### src/rtl/seq_serializer_if.sv
// Word-level valid/ready handshake feeding seq_serializer.
// The upstream producer is the master; the serializer is the slave.
interface seq_serializer_if #(
    parameter int WIDTH = 8
);
    logic [WIDTH-1:0] din;
    logic             din_valid;
    logic             din_ready;

    modport master (
        output din,
        output din_valid,
        input  din_ready
    );

    modport slave (
        input  din,
        input  din_valid,
        output din_ready
    );
endinterface

### src/rtl/seq_serializer.sv
// Parallel-to-serial stage for the 101 detectors: WIDTH-bit words out MSB-first, IDLE_BIT between frames.
// Define SEQ_SERIALIZER_SKID_EN to add a one-word holding register for gapless back-to-back frames.
//
// state | meaning
// IDLE  | no frame on x_out, line held at IDLE_BIT, ready for a word
// SHIFT | frame bits on x_out, MSB first, bit_cnt counts down to the LSB
module seq_serializer #(
    parameter int   WIDTH    = 8,
    parameter logic IDLE_BIT = 1'b0
) (
    input  logic            clk,
    input  logic            reset,
    seq_serializer_if.slave sif,
    output logic            x_out,
    output logic            x_valid,
    output logic            frame_end,
    output logic            busy
);
    localparam int CW = (WIDTH > 1) ? $clog2(WIDTH) : 1;
    localparam logic [CW-1:0] CNT_LOAD = CW'(WIDTH - 1);

    typedef enum logic {
        IDLE  = 1'b0,
        SHIFT = 1'b1
    } state_t;

    state_t           state;
    state_t           state_nxt;
    logic [WIDTH-1:0] sreg;
    logic [CW-1:0]    bit_cnt;
    logic             accept;
    logic             last_bit;
    logic             reload;

    assign accept   = sif.din_valid && sif.din_ready;
    assign last_bit = (state == SHIFT) && (bit_cnt == '0);

`ifdef SEQ_SERIALIZER_SKID_EN
    logic [WIDTH-1:0] hold;
    logic             hold_full;

    assign reload = last_bit && hold_full;

    always_ff @(posedge clk or negedge reset) begin
        if (!reset) begin
            hold      <= '0;
            hold_full <= 1'b0;
        end else if ((state == SHIFT) && accept) begin
            hold      <= sif.din;
            hold_full <= 1'b1;
        end else if (reload) begin
            hold_full <= 1'b0;
        end
    end
`else
    assign reload = 1'b0;
`endif

    always_ff @(posedge clk or negedge reset) begin
        if (!reset) begin
            state <= IDLE;
        end else begin
            state <= state_nxt;
        end
    end

    always_comb begin
        state_nxt = state;
        case (state)
            IDLE:    if (accept) state_nxt = SHIFT;
            SHIFT:   if (last_bit && !reload) state_nxt = IDLE;
            default: state_nxt = IDLE;
        endcase
    end

    // A back-to-back word is taken from hold at the LSB edge, so the next MSB follows with no gap.
    always_ff @(posedge clk or negedge reset) begin
        if (!reset) begin
            sreg    <= '0;
            bit_cnt <= '0;
        end else if (state == IDLE) begin
            if (accept) begin
                sreg    <= sif.din;
                bit_cnt <= CNT_LOAD;
            end
        end else if (reload) begin
`ifdef SEQ_SERIALIZER_SKID_EN
            sreg    <= hold;
`endif
            bit_cnt <= CNT_LOAD;
        end else begin
            sreg    <= {sreg[WIDTH-2:0], 1'b0};
            bit_cnt <= last_bit ? '0 : bit_cnt - CW'(1);
        end
    end

    always_comb begin
        x_out     = IDLE_BIT;
        x_valid   = 1'b0;
        frame_end = 1'b0;
        busy      = 1'b0;
`ifdef SEQ_SERIALIZER_SKID_EN
        sif.din_ready = !hold_full;
`else
        sif.din_ready = (state == IDLE);
`endif
        if (state == SHIFT) begin
            x_out     = sreg[WIDTH-1];
            x_valid   = 1'b1;
            frame_end = last_bit;
            busy      = 1'b1;
        end
    end
endmodule
### src/flat_wrapper.sv
// flat-port wrapper written by rule: the top's interface ports become plain ports
module seq_serializer_flat 
#(
    parameter int   WIDTH    = 8,
    parameter logic IDLE_BIT = 1'b0
)
  (clk, reset, x_out, x_valid, frame_end, busy, sif_din, sif_din_valid, sif_din_ready);
  seq_serializer_if #(.WIDTH(WIDTH)) sif_i ();
  input  logic clk;
  input  logic reset;
  output logic x_out;
  output logic x_valid;
  output logic frame_end;
  output logic busy;
  input wire logic [$bits(sif_i.din)-1:0] sif_din;
  input wire logic [$bits(sif_i.din_valid)-1:0] sif_din_valid;
  output wire logic [$bits(sif_i.din_ready)-1:0] sif_din_ready;
  assign sif_i.din = sif_din;
  assign sif_i.din_valid = sif_din_valid;
  assign sif_din_ready = sif_i.din_ready;
  seq_serializer #(.WIDTH(WIDTH), .IDLE_BIT(IDLE_BIT)) u_core (.clk(clk), .reset(reset), .sif(sif_i), .x_out(x_out), .x_valid(x_valid), .frame_end(frame_end), .busy(busy));
endmodule
### config.mk
export PLATFORM = asap7
export DESIGN_NAME = seq_serializer_flat
export DESIGN_NICKNAME = d
export VERILOG_FILES = /design/src/rtl/seq_serializer_if.sv /design/src/rtl/seq_serializer.sv /design/src/flat_wrapper.sv
export SDC_FILE = /design/constraint.sdc
export NUM_CORES = 1
export LEC_CHECK = 0
export BUFFER_PORTS_ARGS = -buffer_cell BUFx3_ASAP7_75t_R
export CORE_ASPECT_RATIO = 1.5
export CORE_MARGIN = 1
export CORE_UTILIZATION = 25
export CORNER = WC
export DETAILED_ROUTE_END_ITERATION = 10
export PLACE_DENSITY = 0.51
export REMOVE_ABC_BUFFERS = 1
export SYNTH_ARGS = -nofsm -noshare
export SYNTH_HDL_FRONTEND = slang
export SYNTH_SLANG_ARGS = --single-unit
### constraint.sdc
# times in ps, capacitances in fF
create_clock -name clk -period 320 [get_ports clk]
set_input_delay 16 -clock clk [delete_from_list [all_inputs] [get_ports clk]]
set_output_delay 16 -clock clk [all_outputs]
set_load 2 [all_outputs]
==> metrics, run 1 <==
status finished, final reports clean; Unique masters post-synth 18; crit path cell chain INVx2 -> AND3x1 -> BUFx3; FF+latch count, synth 12; Clock Latency Late Sink 58 ps; clock slew at reported path FFs 31 ps; Leak 0.103 µW; Worst Path Arrival 283 ps; top-count cell post-synth DFFASRHQNx1; top cell type by total area after synthesis DFFASRHQNx1; cell count after synthesis 60; core area 36.2 µm²; via count 633; DP Area 12.1 µm²; Mapped Area 9.42 µm²; Final Routed Wirelength 157 µm; Worst Path Required 304 ps; final hold vios 0; Fmax achieved 3350 MHz; share of cells above drive strength 1 39.8%; Tcrit/Tclk final 93.3%; largest net degree at the start of global routing 17; io pins 16; crit path launch type flop; post-synthesis adder-cell area fraction 0%; Final min period 299 ps; post-synthesis simple-gate area fraction 16.7%; Port-buffer cells 15; fillers 180; total power 168 µW; htree depth 1; Slowest cell on crit path DFFASRHQNx1; Seq/Total Area, Yosys 48.3%; Post-synth ARST share 100%; post-layout util 34.8%; Vias/cell 4.46; mean post-synth cell area 0.157 µm²; DRC viols 0; Placed Instances 136; max cap viols 0; Pre-antenna DRT Iters 2; hpwl dp 122 µm; Synth top area share 48.3%; xor/xnor share of the synthesized area 0%; clk sink count 12; Starting DRT DRC Count 4; CP endpoint kind output port; area of the multi-input gates 3.73 µm²; final hold slack 1.49 ps; routability cong. 0.479; RSZ-0062 raised after global routing no; CP bufs+invs 2; Rel. slew slack 73.9%; Seq. cell area 4.55 µm²; nets 101; maximum VDD drop 3170 µV; Final Max Tran Viols 0; CTS Buf Count 3; antenna viol nets, final 0; Routed WL per cell 1.11 µm; # diodes 0; post-route cell area 12.6 µm²; Initial Util 26.0%; Final setup viols 0; GRT Overall Usage 3.33%; Pwr Density 13,300 nW/µm²; largest family of logic cells by synthesized area compound AO/OA/AOI/OAI gates; Final Skew 3.52 ps; CTS tree done; critical path class flop to output port; Die X 7.01 µm; HP Class input port to asynchronous set/reset pin; Yosys warnings 1; largest cells by area after synthesis DFFASRHQNx1 (48%), AOI21x1 (9.9%), OA211x2 (9.9%); Post-synth top cells DFFASRHQNx1 (12), NAND2x1 (10), AOI21x1 (8), OA211x2 (8), BUFx2 (4); Area Overhead vs Synth 33.7%; buffer count from post-CTS setup fixing 0; Worst path max stage delay 108 ps; FP Rows 27; worst-path fanout max 5; die height 9.52 µm; vias in the first global route 658; CP delay by family, top flip-flops; DIE AREA 66.7 µm²; main flop type after synthesis DFFASRHQNx1; Clock Root Buffer BUFx2; GRT overflow 0; first-pass GRT wire length 277 µm; CTS Buffer Depth 2; post-synthesis compound-gate area fraction 22.9%; final cell count without fillers 142; Least-Margin Pin Slew 83.7 ps
==> timing repair <==
action,in CTS,in global routing
endpoints found under the setup margin,2,3
hold endpoints to repair,12,1
gates cloned,0,0
hold buffers,2,1
gates resized for setup,1,2
==> worst reg2reg max path: stages, from the launching register on <==
cell and delay [ps]:
DFFASRHQNx1 108, BUFx2 60, OR4x1 68, NAND3x1 28
==> kinds of logic after synthesis <==
family          after synthesis
compound gates               19
simple gates                 17
buf+inv                      11
other cells                   1
flops                        12
==> registers in the layout, summed over array words and instances (netlist names) <==
| name | flops |
|---|---|
| u_core.sreg | 8 |
| u_core.state | 1 |
| u_core.bit_cnt | 3 |
==> stage by stage <==
stage	setup slack, ps	TNS [ps]
2_1_floorplan	-70.7	-399
3_3_place_gp	39.7	0
3_5_place_dp	33.3	0
4_1_cts	2.26	0
5_1_grt	5.01	0
6_report	21.3	0
==> final cells by class <==
class / instances / share of cell area (%)
timing repair buffer: 21 / 14.2
tie: 12 / 4.17
clock buffer: 3 / 1.74
sequential: 12 / 36.1
inverter: 4 / 1.62
tap: 54 / 12.5
multi-input combinational: 36 / 29.6
==> final timing paths <==
| kind | from | to | slack (ps) | cells after the start |
|---|---|---|---|---|
| setup / recovery | u_core.state | frame_end | 21 | 3 |
| hold / removal | reset | u_core.sreg[3] | 1 | 3 |
| setup reg to reg | u_core.state | u_core.bit_cnt[1] | 26 | 3 |
| hold reg to reg | u_core.sreg[4] | u_core.sreg[5] | 79 | 1 |
| max in group asynchronous | reset | u_core.bit_cnt[1] | 291 | 3 |
| min in group clk | sif_din[6] | u_core.sreg[6] | 10 | 4 |
==> per-layer routing <==
| layer | wire [µm] | GRT usage (%) | vias to the layer above |
|---|---|---|---|
| M2 | 63 | 6.81 | 359 |
| M1 | - | - | 245 |
| M6 | 0 | 0 | 0 |
| M5 | 9 | 2.28 | 0 |
| M7 | 0 | 0 | - |
| M4 | 7 | 1.18 | 11 |
| M3 | 77 | 6.18 | 18 |
==> power breakdown <==
part | internal [µW] | leakage (µW) | switching (µW)
Sequential | 59.9 | 0.0293 | 13.3
Clock | 7.51 | 0.00283 | 10.1
Combinational | 39.6 | 0.0706 | 37.0
Total | 107 | 0.103 | 60.5
==> cells in the final DEF, fill, tap and decap left out <==
cell	count
DFFASRHQNx1	12
NOR2x1	1
BUFx3	15
TIEHIx1	12
OA211x2	8
OR4x1	1
AND3x1	2
INVx2	2
BUFx2	8
AOI21x1	8
OAI21x1	1
AO21x1	2
AND2x2	1
OR3x1	1
INVx1	2
BUFx4f	1
NAND2x1	10
NAND3x1	1
Note: power is estimated with default switching activity, not from simulation.
==> inputs of run 2 (changes only) <==
MAX_ROUTING_LAYER = M5   (was default)
==> run 2 against run 1 <==
  * Clock skew rose by 0.28 ps
  * Cell count did not move
  * Sequential cell count did not move
  * Register-to-register slack barely moved
  * Fmax rose by 0.24%
  * Critical path type unchanged
  * Largest cell class unchanged
  * Largest power group unchanged
  * Highest routed layer unchanged
==> metrics, run 2 (same netlist as run 1, synthesis figures left out) <==
FF-to-FF Start u_core.state; crit path launch type flop; Internal Power 107 µW (about the same); Vias/cell 4.43 (-0.63%); core area 36.2 µm² (unchanged); Final Skew 3.81 ps (+0.283 ps); DP Area 12.1 µm² (unchanged); Final min period 298 ps (-0.708 ps); Die X 7.01 µm (unchanged); FP Rows 27 (unchanged); sum of negative setup slack 0 ps (unchanged); clk sink count 12 (unchanged); max cap viols 0 (unchanged); CP endpoint kind output port; Routed WL per cell 1.08 µm (-2.5%); Initial Util 26.0% (unchanged); Pwr Density 13,300 nW/µm² (-0.19%); biggest registers after layout u_core.sreg: 8 flops, u_core.bit_cnt: 3 flops, u_core.state: 1 flops; io pins 16 (unchanged); total power 167 µW (-0.19%); share of cells above drive strength 1 39.8% (unchanged); final hold vios 0 (unchanged); switching share of total power 36.0% (-0.13 points); status finished, final reports clean; Leak 0.103 µW (unchanged); die height 9.52 µm (unchanged); reg2reg path depth 3 (unchanged); worst-path fanout max 5 (unchanged); clock share of power 10.4% (about the same); clock slew at reported path FFs 30 ps (about the same); most frequent cells in the layout BUFx3 (15), DFFASRHQNx1 (12), TIEHIx1 (12); Final Routed Wirelength 153 µm (-2.5%); Reg-to-Reg End u_core.bit_cnt[1]; largest net degree at the start of global routing 17 (unchanged); area of the multi-input gates 3.73 µm² (unchanged); commonest non-fill, non-tap cell in the layout BUFx3; DIE AREA 66.7 µm² (unchanged); CTS Buf Count 3 (unchanged); Worst Path Required 304 ps (about the same); vias in the first global route 633 (-3.8%); GRT Overall Usage 4.03% (+0.70 points); HP Class input port to asynchronous set/reset pin; Clock Latency Late Sink 57 ps (about the same); final hold slack 1.88 ps (+0.390 ps); Final setup viols 0 (unchanged); maximum VDD drop 3540 µV (+12%); largest reg by FF count u_core.sreg; Least-Margin Pin Slew 81.0 ps (-2.66 ps); Seq. cell area 4.55 µm² (unchanged); first-pass GRT wire length 265 µm (-4.3%); routability cong. 0.477 (-0.52%); RSZ-0062 raised after global routing no; Switch Pwr 60.2 µW (-0.54%); Seq pwr share 43.8% (about the same); Rel. slew slack 74.7% (+0.83 points); antenna viol nets, final 0 (unchanged); Fmax achieved 3360 MHz (+0.24%); Tcrit/Tclk final 93.1% (-0.22 points); fillers 187 (+3.9%); hpwl dp 120 µm (-1.7%); htree depth 1 (unchanged); Final Max Tran Viols 0 (unchanged); Pre-antenna DRT Iters 2 (unchanged); CP startpoint u_core.state; Area Overhead vs Synth 33.7% (unchanged); Comb power frac 45.8% (about the same); Port-buffer cells 15 (unchanged); # diodes 0 (unchanged); max reg flops 8 (unchanged); nets 101 (unchanged); DRC viols 0 (unchanged); Clock Root Buffer BUFx2; CTS tree done; R2R setup slack 27 ps (about the same); buffer count from post-CTS setup fixing 0 (unchanged); via count 629 (-0.63%); GRT overflow 0 (unchanged); Critical Path End frame_end; critical path class flop to output port; post-layout util 34.8% (unchanged); Starting DRT DRC Count 10 (+6); post-route cell area 12.6 µm² (unchanged); CTS Buffer Depth 2 (unchanged); Worst Path Arrival 282 ps (about the same)
-- run 2: layout make-up --
cell class	count	area share (%)
Inverter	4	1.62
Clock buffer	3	1.74
Timing Repair Buffer	21	14.2
Tap cell	54	12.5
Sequential cell	12	36.1
Multi-Input combinational cell	36	29.6
Tie cell	12	4.17
-- run 2: metrics by stage --
| step | instances | worst slack (ps) |
|---|---|---|
| 2_1_floorplan | 64 | -70.7 |
| 3_3_place_gp | 136 | 39.7 |
| 3_5_place_dp | 136 | 33.2 |
| 4_1_cts | 141 | 4.93 |
| 5_1_grt | 142 | 8.25 |
| 6_report | 142 | 22.1 |
-- run 2: layer usage --
layer	vias up	wire (µm)	global-route usage, %	share of wire, %
M4	9	8	1.18	5.2
M7	-	0	-	0
M1	245	-	-	-
M6	0	0	-	0
M2	353	59	6.13	39
M5	0	6	1.77	3.9
M3	22	79	6.13	52
-- run 2: timing repair --
action                                  CTS  global route
endpoints found under the setup margin    2             3
hold endpoints to repair                 12             1
hold buffers                              2             1
resized for setup                         1             2
-- run 2: worst min path at each step --
stage | from | end | slack, ps | cells past startpoint
2_1_floorplan | reset | u_core.bit_cnt[0] | -12 | 0
5_1_grt | reset | u_core.bit_cnt[0] | 1 | 3
6_report | reset | u_core.sreg[0] | 2 | 3
3_5_place_dp | reset | u_core.sreg[0] | 19 | 1
3_3_place_gp | reset | u_core.sreg[1] | 19 | 1
4_1_cts | reset | u_core.bit_cnt[0] | 2 | 3
-- run 2: power groups by stage --
stage / Combinational [µW] / Clock, µW / Sequential [µW]
2_1_floorplan: 49.7 / 0 / 76.4
3_3_place_gp: 75.3 / 0 / 73.6
3_5_place_dp: 76.3 / 0 / 74.2
4_1_cts: 76.9 / 18.0 / 73.3
5_1_grt: 81.3 / 19.1 / 74.6
6_report: 76.7 / 17.3 / 73.3
-- run 2: critical path: stages (launching register included) --
cell,delay (ps)
DFFASRHQNx1,107
INVx2,32
AND3x1,50
BUFx3,34
==> inputs of run 3 (changes only) <==
--- a/config.mk
+++ b/config.mk
@@ -8,2 +8,3 @@
 export BUFFER_PORTS_ARGS = -buffer_cell BUFx3_ASAP7_75t_R
+export CAP_MARGIN = 40
 export CORE_ASPECT_RATIO = 1.5
==> constraint.sdc (replaced) <==
# times in ps, capacitances in fF
create_clock -name clk -period 320 [get_ports clk]
set_input_delay 64 -clock clk [delete_from_list [all_inputs] [get_ports clk]]
set_output_delay 64 -clock clk [all_outputs]
set_load 2 [all_outputs]
==> run 3 against run 2 <==
  * Hold slack gained 15 ps
  * Clock power grew 58%
  * Clock skew grew 0.89 ps
  * Sequential cell count is the same
  * Global-route usage grew 0.40 points
  * Routed wire length grew 5.9%
  * The run now ends with setup timing unresolved
  * First-iteration DRC count shrank 70%
  * Cell count grew 2.1%
  * Worst setup slack lost 34 ps
  * Critical endpoint unchanged
  * Fmax shrank 10%
  * Power grew 16%
  * Via count grew 4.6%
==> metrics, run 3 (same netlist as run 1, synthesis figures left out) <==
Crit path depth 3 (unchanged); reg2reg path depth 5 (+2); biggest registers after layout u_core.sreg: 8 flops, u_core.bit_cnt: 3 flops, u_core.state: 1 flops; GRT overflow 0 (unchanged); CP endpoint kind output port; wire length on M2 67 µm (+14%); Rel. slew slack 77.0% (+2.3 points); RSZ-0062 raised after global routing yes; Worst Path Arrival 268 ps (-14 ps); antenna viol nets, final 0 (unchanged); clock share of power 14.1% (+3.7 points); Final min period 332 ps (+33.9 ps); GRT Overall Usage 4.43% (+0.40 points); Routed WL per cell 1.12 µm (+3.7%); CP delay by family, top flip-flops; Die X 7.01 µm (unchanged); Pwr Density 14,500 nW/µm² (+9.4%); hpwl dp 114 µm (-4.9%); maximum VDD drop 5100 µV (+44%); largest reg by FF count u_core.sreg; final hold vios 0 (unchanged); CTS Buf Count 3 (unchanged); io pins 16 (unchanged); Final WS setup -11.8 ps (-33.9 ps); crit path launch type flop; Seq. cell area 4.55 µm² (unchanged); # diodes 0 (unchanged); CTS Buffer Depth 2 (unchanged); Worst path max stage delay 99 ps (-9 ps); HP Class input port to asynchronous set/reset pin; Final Skew 4.70 ps (+0.887 ps); Port-buffer cells 15 (unchanged); Least-Margin Pin Slew 73.6 ps (-7.43 ps); DIE AREA 66.7 µm² (unchanged); nets 103 (+2.0%); Clock Root Buffer BUFx2; max cap viols 0 (unchanged); FP Rows 27 (unchanged); Comb power frac 48.6% (+2.8 points); sum of negative setup slack -16.7 ps (-16.7 ps); Initial Util 26.0% (unchanged); Seq pwr share 37.3% (-6.5 points); Slowest cell on crit path DFFASRHQNx1; Worst Path Required 256 ps (-48 ps); most frequent cells in the layout BUFx3 (13), DFFASRHQNx1 (12), TIEHIx1 (12); Vias/cell 4.54 (+2.4%); commonest non-fill, non-tap cell in the layout BUFx3; Top Layer Used M5; Clock Latency Late Sink 61 ps (+3 ps); failing checks setup timing; CP bufs+invs 1 (-1); Internal Power 128 µW (+19%); core area 36.2 µm² (unchanged); htree depth 1 (unchanged); Leak 0.120 µW (+17%); largest net degree at the start of global routing 17 (unchanged); share of cells above drive strength 1 42.9% (+3.1 points); worst-path fanout max 2 (-3); M4 routed WL 9 µm (+13%); clk sink count 12 (unchanged); critical path class flop to output port; Fmax achieved 3010 MHz (-10%); Final setup viols 2 (+2); max reg flops 8 (unchanged); status complete, but fails checks; Tcrit/Tclk final 104% (+11 points); Starting DRT DRC Count 3 (-7); die height 9.52 µm (unchanged); Pre-antenna DRT Iters 2 (unchanged); routability cong. 0.482 (+1.2%); area of the multi-input gates 3.85 µm² (+3.1%); DRC viols 0 (unchanged); M3 WL 76 µm (-3.8%); via count 658 (+4.6%); Final Routed Wirelength 162 µm (+5.9%); fillers 182 (-2.7%); Final Max Tran Viols 0 (unchanged); crit path cell chain AND2x2 -> AND3x4 -> BUFx6f; Setup WS pre-CTS 35.0 ps (+1.78 ps); switching share of total power 34.0% (-2.0 points); Area Overhead vs Synth 41.5%; CTS tree done; clock slew at reported path FFs 37 ps (+6 ps); vias in the first global route 647 (+2.2%); Switch Pwr 65.8 µW (+9.4%); first-pass GRT wire length 290 µm (+9.4%)
## run 3: final timing paths
| check | from | slack (ps) | endpoint |
|---|---|---|---|
| max | u_core.bit_cnt[1] | -12 | frame_end |
| min | reset | 17 | u_core.sreg[2] |
| max reg2reg | u_core.state | 14 | u_core.bit_cnt[1] |
| min reg2reg | u_core.sreg[5] | 80 | u_core.sreg[6] |
| max in group asynchronous | reset | 279 | u_core.sreg[7] |
| min in group clk | sif_din[0] | 45 | u_core.sreg[0] |
## run 3: power by group through the flow
stage,clock (µW),sequential (µW),combinational (µW)
after CTS,27.9,71.5,85.6
after detailed placement,0,73.7,74.8
after floorplan,0,76.4,49.7
final,27.4,72.1,94.1
after global placement,0,73.7,74.5
after global routing,29.2,73.4,99.2
## run 3: what timing repair did
item                                   4_1_cts  5_1_grt
gates resized for setup                      6        9
setup endpoints to repair                    5        5
pin swaps                                    1        2
gates cloned                                 0        0
setup buffers                                3        2
hold buffers                                 1        0
endpoints found under the hold margin       12        0
## run 3: worst register-to-register path, stage by stage, from the launching register on
cell,delay [ps]
DFFASRHQNx1,103
INVx2,23
BUFx6f,31
BUFx2,51
AO21x1,46
NAND3x1,23
## run 3: routing by layer
layer	vias up	GRT usage (%)
M7	-	-
M6	0	-
M5	0	2.09
M4	12	0.868
M3	27	6.27
M2	369	7.55
M1	250	-
## run 3: layout make-up
class,instances,area share [%]
Sequential cell,12,34.1
Inverter,4,1.53
Clock buffer,4,2.95
Timing Repair Buffer,23,16.7
Tap cell,54,11.8
Multi-Input combinational cell,36,28.9
Tie cell,12,3.94
## run 3: stage by stage
stage,hold slack [ps],power (µW),instance area [µm²],utilization [%],instances
after global placement,67.4,148,12.0,33.2,135
final,17.0,194,13.3,36.8,145
after CTS,16.4,185,12.9,35.5,143
after floorplan,35.8,126,9.00,-,64
after detailed placement,67.7,148,12.0,33.2,135
after global routing,14.9,202,13.3,36.8,145
